$ cat src/rtl/psoa_logit.sv
// psoa_logit: inverse sigmoid by bit-serial bisection
// against an external fixed-latency psoa_sigmoid.
module psoa_logit #(
  parameter int WIDTH     = 16,
  parameter int FRAC_BITS = 10,
  parameter int ITER      = 13,
  parameter int SIG_LAT   = 1
) (
  input  logic             clk,
  input  logic             rst_n,
  input  logic             start,
  input  logic [WIDTH-1:0] y,
  output logic             busy,
  output logic             done,
  output logic [WIDTH-1:0] x_out,
  output logic             sat,
  output logic [WIDTH-1:0] sig_x,
  input  logic [WIDTH-1:0] sig_fx
);

  localparam int BW = (ITER > 1) ? $clog2(ITER) : 1;
  localparam int CW = $clog2(SIG_LAT + 1);

  localparam logic [WIDTH-1:0] ONE  =
    WIDTH'(1) << FRAC_BITS;
  localparam logic [WIDTH-1:0] HALF = ONE >> 1;

  typedef enum logic [2:0] {
    S_IDLE,
    S_LOAD,
    S_PROBE,
    S_WAIT,
    S_FIN
  } state_t;

  state_t           state;
  logic [WIDTH-1:0] tgt;
  logic             neg;
  logic [ITER-1:0]  acc;
  logic [BW-1:0]    b;
  logic [CW-1:0]    cnt;

  logic [WIDTH-1:0] y_clip;
  logic [ITER-1:0]  trial;
  logic [WIDTH-1:0] mag;

  assign y_clip = (y > ONE) ? ONE : y;
  assign trial  = acc | (ITER'(1) << b);
  assign mag    = WIDTH'(acc);

  always_ff @(posedge clk or negedge rst_n) begin
    if (!rst_n) begin
      state <= S_IDLE;
      tgt   <= '0;
      neg   <= 1'b0;
      acc   <= '0;
      b     <= '0;
      cnt   <= '0;
      busy  <= 1'b0;
      done  <= 1'b0;
      sat   <= 1'b0;
      x_out <= '0;
      sig_x <= '0;
    end else begin
      done <= 1'b0;
      unique case (state)
        S_IDLE: begin
          busy <= start;
          if (start) begin
            neg   <= (y_clip < HALF);
            tgt   <= (y_clip >= HALF) ? y_clip
                                      : ONE - y_clip;
            acc   <= '0;
            b     <= BW'(ITER - 1);
            state <= S_LOAD;
          end
        end
        S_LOAD: begin
          if (tgt >= ONE) begin
            acc   <= '1;
            sat   <= 1'b1;
            state <= S_FIN;
          end else begin
            sat   <= 1'b0;
            state <= S_PROBE;
          end
        end
        S_PROBE: begin
          sig_x <= WIDTH'(trial);
          cnt   <= CW'(SIG_LAT);
          state <= S_WAIT;
        end
        S_WAIT: begin
          cnt <= cnt - 1'b1;
          // counter hits zero on this edge: sig_fx is valid
          if (cnt == CW'(1)) begin
            if (sig_fx <= tgt)
              acc <= trial;
            if (b == '0) begin
              state <= S_FIN;
            end else begin
              b     <= b - 1'b1;
              state <= S_PROBE;
            end
          end
        end
        S_FIN: begin
          x_out <= neg ? -mag : mag;
          done  <= 1'b1;
          state <= S_IDLE;
        end
        default: state <= S_IDLE;
      endcase
    end
  end

endmodule

$ cat config.mk
export PLATFORM = ihp-sg13g2
export DESIGN_NAME = psoa_logit
export DESIGN_NICKNAME = d
export VERILOG_FILES = /design/src/rtl/psoa_logit.sv
export SDC_FILE = /design/constraint.sdc
export NUM_CORES = 1
export LEC_CHECK = 0
export BUFFER_PORTS_ARGS = -buffer_cell sg13g2_buf_2
export CAP_MARGIN = 25
export CORE_MARGIN = 20
export CORE_UTILIZATION = 50
export CTS_CLUSTER_DIAMETER = 60
export DETAILED_ROUTE_END_ITERATION = 16
export GPL_TIMING_DRIVEN = 0
export PLACE_DENSITY = 0.77
export SYNTH_ARGS = -nofsm -noshare
export SYNTH_HDL_FRONTEND = slang
export SYNTH_SLANG_ARGS = --single-unit
export TNS_END_PERCENT = 100
$ cat constraint.sdc
create_clock -name clk -period 1.1 [get_ports clk]
set_input_delay 0.055 -clock clk [delete_from_list [all_inputs] [get_ports clk]]
set_output_delay 0.055 -clock clk [all_outputs]
set_load 0.03 [all_outputs]
==> flow_metrics.tcl, run 1 <==
set metrics [dict create \
    status "finished, violations left" \
    violations "fanout limit, setup timing" \
    well_tap_count 0 \
    drt-total-wl_um 15200 \
    avgSynthCellArea_um2 15.4 \
    cts.sinks 63 \
    cp.arrival_ps 1460 \
    worst_slack_ps -144 \
    grt_pass1_vias 3401 \
    final-setup-viol-count 19 \
    fmax_mhz 804 \
    dp_hpwl_um 10500 \
    syn_inst 411 \
    drive_above_1_share 0.262 \
    postPlaceCellArea_mm2 0.00715 \
    die_x_um 152 \
    overflow 0 \
    synth_common_cells "dfrbpq_1 (63), o21ai_1 (53), a21oi_1 (52)" \
    hold_ws_ps 38.7 \
    die_h_um 152 \
    grt_util_all_layers 0.0855 \
    synth_top_cell_area_share 0.489 \
    synth_top_area_cell "dfrbpq_1" \
    fin_area_mm2 0.00860 \
    core_region_area_mm2 0.0123 \
    crit_slowest_cell "dfrbpq_2" \
    drv_cap 0 \
    min_period_over_period 1.13 \
    synth_area_leaders "dfrbpq_1 (49%), o21ai_1 (7.6%), a21oi_1 (7.5%)" \
    yosysWarningCount 1 \
    slew_headroom 0.901 \
    grt_max_degree 17 \
    syn_area_mm2 0.00632 \
    finalSetupTns_ps -1760 \
    cellPowerDensity_mw_per_mm2 1230 \
    portBuffers 66 \
    tritoncts "done" \
    path_class "reg2reg" \
    synth_top_flop_cell "dfrbpq_1" \
    wl_metal3_um 6050 \
    crit_required_ps 1320 \
    worst_setup_path_end_kind "flip-flop" \
    fin_crit_ps 1240 \
    final_cells 595 \
    synth_most_common_cell "dfrbpq_1" \
    cp_top_family "compound AO/OA/AOI/OAI gates" \
    wl_metal4_um 890 \
    vias_per_cell 6.17 \
    syn_to_final_growth_pct 36.1 \
    wire_per_inst_um 25.6 \
    critPathMaxStageDelay_ps 190 \
    worst_clock_skew_ps 5.84 \
    antenna_found_initial 0 \
    drc 0 \
    finalPower_uw 10600 \
    first_pass_iters 5 \
    crit_top_cell "buf_2" \
    dieArea_mm2 0.0232 \
    finalHoldViolCount 0 \
    cp_max_fo 2 \
    ir_worst_vdd_mv 25.0 \
    root_buffer "buf_4" \
    drt_iter0_drc 287 \
    synth-seq-area-share 0.489 \
    finalNetCount 617 \
    crit_buf_inv 3 \
    n_antenna_cell 0 \
    dr_total_vias 3673 \
    std_cell_rows 29 \
    place_inst 508 \
    path_cells "nor2b_2, a221oi_1, nand4_1, buf_2, a21o_1, nand3_1, buf_4, buf_2, a21oi_1" \
    antenna_left 0 \
    ys_types 30 \
    tightest_slew_ps 249 \
    drv_fanout 1 \
    ioPinCount 70 \
    path_clk_slew_ps 30 \
    cts_buffer_depth 2 \
    rsz0062_at_grt "yes" \
    ys_seq_elements 63 \
    drv_slew 0 \
    startpoint_type "flip-flop" \
    place.gp.congestion 0.540 \
    min_path_type "in2reg" \
    grt_pass1_wl_um 22400 \
    wl_metal2_um 8280 \
    initial_core_util 0.515 \
    clock_latency_ps 340 \
    h-tree-depth 4 \
    cts_made_buffers 17 \
    p_leak_uw 0.298 \
]
kinds of logic after synthesis:
family,synth area share
buffers and inverters,0.0425
and+or+nand+nor,0.221
other,0.00115
muxes,0.0144
DFF,0.489
AOI/OAI and AO/OA,0.175
xor gates and xnor gates,0.0575
stage by stage:
step | worst slack [ps] | util
6_report | -144 | 0.701
5_1_grt | -202 | 0.701
4_1_cts | -132 | 0.679
3_5_place_dp | -476 | 0.583
3_3_place_gp | -246 | 0.566
2_1_floorplan | -31.2 | -
path summary, 6_finish.rpt:
check	start	end	slack [ps]	cells after the start
worst max-delay path	tgt[10]	acc[6]	-140	9
worst max register to register	tgt[10]	acc[6]	-140	9
worst min register to register	sig_x[2]	sig_x[2]	290	2
min in group asynchronous	rst_n	sig_x[1]	190	3
max in group asynchronous	rst_n	sig_x[4]	180	6
worst min-delay path	y[9]	neg	40	3
worst register-to-register path: stages, from the launching register on:
cell	delay (ps)
dfrbpq_2	190
nor2b_2	90
a221oi_1	160
nand4_1	150
buf_2	120
a21o_1	110
nand3_1	60
buf_4	110
buf_2	90
a21oi_1	60
placed cells by master, fill, tap and decap left out, types with 7 or more instances in the layout:
cell type      Yosys  layout
xor2_1            19      19
buf_1             19      77
nor2b_1           15      12
dfrbpq_1          63      52
buf_8              0      25
nor3_1            24      20
a21oi_1           52      40
a21o_1             7       7
o21ai_1           53      53
a21oi_2            0      12
buf_2              1      79
dlygate4sd3_1      0      14
nor2_1            33      31
nand2_1           44      40
or2_1              7       7
nand2b_1          12      11
dfrbpq_2           0      11
inv_1             17      16
power breakdown:
part           internal, uW  switching [uW]  total [uW]
Combinational          1640            2190        3830
Sequential             4360             442        4800
Clock                  1240             687        1930
flip-flops by register name (all words and copies together) (netlist names):
register and flops:
cnt 1, b 4, x_out 14, state 3
sig_x 13, sat 1, acc 13, busy 1
neg 1, tgt 11, done 1
cell type report:
class                      instances  area (um2)
multi-input combinational        308        3100
tie                                3        21.8
inverter                          17        96.2
sequential                        63        3110
clock buffer                      31         494
clock inverter                     1        5.44
buffer                            20         178
fill                             563        3660
timing repair buffer             152        1600
per-layer routing:
layer,vias up,share of wire,global-route usage
Metal5,-,0.000066,0
Metal1,1809,-,-
Metal3,181,0.40,0.121
Metal4,2,0.058,0.00138
Metal2,1681,0.54,0.233
timing repair:
action,4_1_cts,5_1_grt
hold buffers,14,0
setup buffers,33,13
pin swaps,23,25
endpoints found under the hold margin,13,0
gates resized for setup,52,37
setup endpoints to repair,60,56
Note: power is estimated with default switching activity, not from simulation.
==> run 2, diff against run 1 <==
--- a/config.mk
+++ b/config.mk
@@ -9,2 +9,3 @@
 export CAP_MARGIN = 25
+export CORE_ASPECT_RATIO = 0.5
 export CORE_MARGIN = 20
@@ -12,2 +13,3 @@
 export CTS_CLUSTER_DIAMETER = 60
+export CTS_CLUSTER_SIZE = 8
 export DETAILED_ROUTE_END_ITERATION = 16
==> constraint.sdc (replaced) <==
create_clock -name clk -period 1.1 [get_ports clk]
set_input_delay 0 -clock clk [delete_from_list [all_inputs] [get_ports clk]]
set_output_delay 0 -clock clk [all_outputs]
set_load 0.03 [all_outputs]
==> run 2 against run 1 <==
Against the previous run: the flow still finishes with violations (fanout limit, setup timing); flip-flop and latch count is the same; first-iteration DRC count decreased by 3.5%; worst setup slack got worse by 130 ps; non-clock buffer count rose by 3; routed wire length rose by 3.2%; die area up 2.4%; via count shrank 1.6%; fmax is 9.5% lower; clock power up 64%; power up 13%; cell area grew 4.8%; clock skew hardly changed; largest cell class unchanged.
==> flow_metrics.tcl, run 2 (same netlist as run 1, synthesis figures left out) <==
set metrics [dict create \
    startpoint_type "flip-flop" \
    largest_reg_flops 14 \
    grt_pass1_wl_um 23400 \
    final_cells 596 \
    drt_iter0_drc 277 \
    rsz0062_at_grt "yes" \
    syn_to_final_growth_pct 42.6 \
    worst_setup_path_end_kind "flip-flop" \
    drive_above_1_share 0.260 \
    drv_slew 0 \
    critPathMaxStageDelay_ps 200 \
    drt-total-wl_um 15700 \
    wl_metal4_um 936 \
    r2r_setup_slack_ps -280 \
    drv_fanout 1 \
    h-tree-depth 4 \
    path_class "reg2reg" \
    wire_per_inst_um 26.3 \
    wl_metal2_um 7940 \
    drv_cap 0 \
    tightest_slew_ps 401 \
    path_clk_slew_ps 30 \
    well_tap_count 0 \
    worst_clock_skew_ps 5.48 \
    utilization 0.752 \
    place_inst 508 \
    root_buffer "buf_8" \
    postPlaceCellArea_mm2 0.00715 \
    path_cells "buf_8, or2_1, a21oi_2, nand4_1, buf_1, nor3_2, buf_2, buf_8, nor3_1, a21oi_2" \
    hold_ws_ps 26.2 \
    finalNetCount 620 \
    grt_pass1_vias 3594 \
    worst_slack_ps -275 \
    cp_top_family "simple AND/OR/NAND/NOR gates" \
    multi_input_area_mm2 0.00310 \
    cts.sinks 63 \
    antenna_left 0 \
    final-seq-area_mm2 0.00310 \
    dr_total_vias 3614 \
    top_regs "x_out: 14 flops, acc: 13 flops, sig_x: 13 flops" \
    dp_hpwl_um 10400 \
    vias_per_cell 6.06 \
    cts_made_buffers 17 \
    crit_required_ps 1270 \
    min_period_over_period 1.25 \
    cts_buffer_depth 2 \
    fmax_mhz 727 \
    grt_util_all_layers 0.0859 \
    portBuffers 66 \
    grt_max_degree 17 \
    cp_max_fo 8 \
    violations "fanout limit, setup timing" \
    place.gp.congestion 0.545 \
    initial_core_util 0.527 \
    drc 0 \
    p_leak_uw 0.273 \
    ir_worst_vdd_mv 16.0 \
    min_path_type "in2reg" \
    slew_headroom 0.840 \
    cellPowerDensity_mw_per_mm2 1320 \
    ioPinCount 70 \
    final-setup-viol-count 20 \
    crit_slowest_cell "dfrbpq_2" \
    overflow 0 \
    die_h_um 119 \
    clock_latency_ps 290 \
    fillers 480 \
    fin_crit_ps 1380 \
    cp.arrival_ps 1540 \
    finalHoldViolCount 0 \
    crit_buf_inv 4 \
    die_x_um 199 \
    wl_metal3_um 6820 \
    mostFrequentLayoutCell "buf_1" \
    status "finished, violations left" \
    antenna_found_initial 0 \
    finalPower_uw 11900 \
    largest-register "x_out" \
    core_region_area_mm2 0.0120 \
    layout_common_cells "buf_1 (79), buf_2 (75), o21ai_1 (53), dfrbpq_1 (53), a21oi_1 (41)" \
    tritoncts "done" \
    n_antenna_cell 0 \
    std_cell_rows 20 \
    first_pass_iters 4 \
    dieArea_mm2 0.0238 \
    fin_area_mm2 0.00901 \
]
==> run 2: cell count changes in the layout (fill, tap and decap cells not counted), sizes merged <==
cell / delta
dlygate4sd3: +1
==> run 2: cell type report <==
class                      instances  share of cell area
sequential                        63               0.345
multi-input combinational        308               0.344
timing repair buffer             155               0.183
clock buffer                      29              0.0928
buffer                            20              0.0218
inverter                          17              0.0109
tie                                3             0.00242
clock inverter                     1            0.000604
==> run 2: per-stage QoR <==
stage	setup TNS [ps]	setup slack [ps]
2_1_floorplan	-45.4	-31.2
5_1_grt	-4220	-283
3_3_place_gp	-8760	-260
3_5_place_dp	-18290	-451
6_report	-3360	-275
4_1_cts	-1610	-118
==> run 2: worst paths after layout <==
check / startpoint / endpoint / cells past startpoint
max in group asynchronous: rst_n / sig_x[7] / 4
min reg2reg: sig_x[9] / sig_x[9] / 2
min in group asynchronous: rst_n / sig_x[9] / 2
max: state[2] / acc[3] / 10
max reg2reg: state[2] / acc[3] / 10
min: y[0] / tgt[2] / 4
==> run 2: metal layers <==
metal	track usage	vias up	part of all wire
Metal2	0.218	1661	0.51
Metal4	0.00116	0	0.060
Metal3	0.135	145	0.43
Metal5	0	-	0
Metal1	-	1808	-
==> run 2: timing repair <==
item,4_1_cts,5_1_grt
setup endpoints to repair,60,52
gates resized for setup,54,36
hold buffers,14,1
setup buffers,33,16
hold endpoints to repair,14,1
pin swaps,26,24
==> run 2: power breakdown <==
part / internal [uW] / switching, uW
sequential: 4360 / 459
combinational: 1660 / 2240
clock: 2300 / 871
==> run 2: worst min-delay path, delay by kind of cell <==
kind | cells | cell delay (ps)
AO/OA/AOI/OAI | 2 | 120
XOR/XNOR | 1 | 80
buffers and inverters | 1 | 70
==> run 3, diff against run 2 <==
- CTS_BUF_LIST: default -> sg13g2_buf_4 sg13g2_buf_8 sg13g2_buf_16
==> run 3 against run 2 <==
Against the previous run: the flow still finishes with violations (fanout limit, setup timing); clock skew grew 2.2 ps; combinational power shrank 5.6%; cell count down 0.17%; critical path depth fell by 1; critical path type unchanged; highest routed layer is now Metal5.
==> flow_metrics.tcl, run 3 (same netlist as run 1, synthesis figures left out) <==
set metrics [dict create \
    cts_made_buffers 17 \
    syn_to_final_growth_pct 40.6 \
    h-tree-depth 4 \
    finalPower_uw 11600 \
    die_h_um 119 \
    hp-start "y[0]" \
    clock_latency_ps 290 \
    core_region_area_mm2 0.0120 \
    drv_cap 0 \
    postPlaceCellArea_mm2 0.00715 \
    ioPinCount 70 \
    finalHoldViolCount 0 \
    min_to "tgt[2]" \
    drv_fanout 1 \
    std_cell_rows 20 \
    min_path_type "in2reg" \
    drc 0 \
    tritoncts "done" \
    r2r-start "state[2]" \
    min_period_over_period 1.19 \
    drt_iter0_drc 226 \
    grt_max_degree 17 \
    path_class "reg2reg" \
    ir_worst_vdd_mv 19.3 \
    fin_area_mm2 0.00888 \
    r2r_setup_slack_ps -200 \
    die_x_um 199 \
    well_tap_count 0 \
    cts.sinks 63 \
    fmax_mhz 767 \
    reg2regPathDepth 9 \
    place.gp.congestion 0.545 \
    dr_total_vias 3550 \
    antenna_left 0 \
    path_clk_slew_ps 30 \
    place_inst 508 \
    n_antenna_cell 0 \
    cp_max_fo 8 \
    grt_pass1_vias 3597 \
    drv_slew 0 \
    rsz0062_at_grt "yes" \
    crit_required_ps 1260 \
    worst_slack_ps -204 \
    portBuffers 66 \
    cts_buffer_depth 2 \
    status "finished, violations left" \
    grt_pass1_wl_um 23300 \
    finalNetCount 619 \
    layout_common_cells "buf_2 (80), buf_1 (66), dfrbpq_1 (54), o21ai_1 (53), a21oi_1 (41)" \
    dieArea_mm2 0.0238 \
    top_regs "x_out: 14 flops, acc: 13 flops, sig_x: 13 flops" \
    antenna_found_initial 0 \
    mostFrequentLayoutCell "buf_2" \
    hold_depth 4 \
    drt-total-wl_um 15100 \
    worst_clock_skew_ps 7.70 \
    cellPowerDensity_mw_per_mm2 1300 \
    finalSetupTns_ps -2600 \
    root_buffer "buf_8" \
    fin_crit_ps 1300 \
    final-setup-viol-count 20 \
    timing.rr.end "acc[3]" \
    dp_slack_ps -451 \
    overflow 0 \
    drive_above_1_share 0.255 \
    vias_per_cell 5.97 \
    largest-register "x_out" \
    slew_headroom 0.840 \
    final_cells 595 \
    violations "fanout limit, setup timing" \
    wire_per_inst_um 25.4 \
    largest_reg_flops 14 \
    cp.arrival_ps 1470 \
    startpoint_type "flip-flop" \
    p_leak_uw 0.274 \
    first_pass_iters 4 \
    worst_setup_path_end_kind "flip-flop" \
    grt_util_all_layers 0.0857 \
    tightest_slew_ps 401 \
    dp_hpwl_um 10400 \
    initial_core_util 0.527 \
]
run 3: what timing repair did:
action                                  CTS  global route
setup buffers                            34            14
hold buffers                             14             1
gates resized for setup                  54            26
endpoints found under the setup margin   60            54
pin swaps                                26            25
hold endpoints to repair                 14             1
run 3: how the worst max path moves through the flow:
stage                     startpoint  slack [ps]        end
after floorplan               acc[2]         -30  x_out[11]
after global placement      state[0]        -260     tgt[9]
after detailed placement    state[2]        -450     acc[3]
after CTS                    tgt[10]        -120     acc[3]
after global routing          tgt[7]        -250    acc[11]
final                       state[2]        -200     acc[3]
run 3: critical path, cell delays in order, from the launching register on:
cell and delay [ps]:
dfrbpq_2 220, or2_1 140, a21oi_2 80, nand4_1 170, buf_1 120, nor3_2 130, buf_2 130, buf_8 90
nor3_1 50, a21oi_2 70
run 3: stage by stage:
stage / utilization / hold WS (ps)
6_report: 0.741 / 25.6
5_1_grt: 0.741 / 20.0
4_1_cts: 0.723 / 0.878
3_5_place_dp: 0.597 / 213
3_3_place_gp: 0.579 / 205
2_1_floorplan: - / 97.0
run 3: area by class of cell:
cell class | instances | area, um2
Sequential cell | 63 | 3100
Clock buffer | 17 | 749
Buffer | 20 | 160
Inverter | 17 | 96.2
Fill cell | 500 | 3100
Timing Repair Buffer | 154 | 1580
Tie cell | 3 | 21.8
Multi-Input combinational cell | 308 | 3100
Clock inverter | 13 | 70.8
run 3: power breakdown:
| part | total, uW | internal, uW | switching [uW] |
|---|---|---|---|
| clock network | 3080 | 2210 | 869 |
| registers | 4830 | 4360 | 462 |
| logic | 3680 | 1530 | 2150 |
| total | 11600 | 8100 | 3480 |
run 3: layer usage:
metal / vias to the layer above / wire (um) / track usage
Metal3: 112 / 6640 / 0.136
Metal4: 3 / 632 / 0.00212
Metal5: - / 36 / 0
Metal1: 1812 / - / -
Metal2: 1623 / 7790 / 0.214
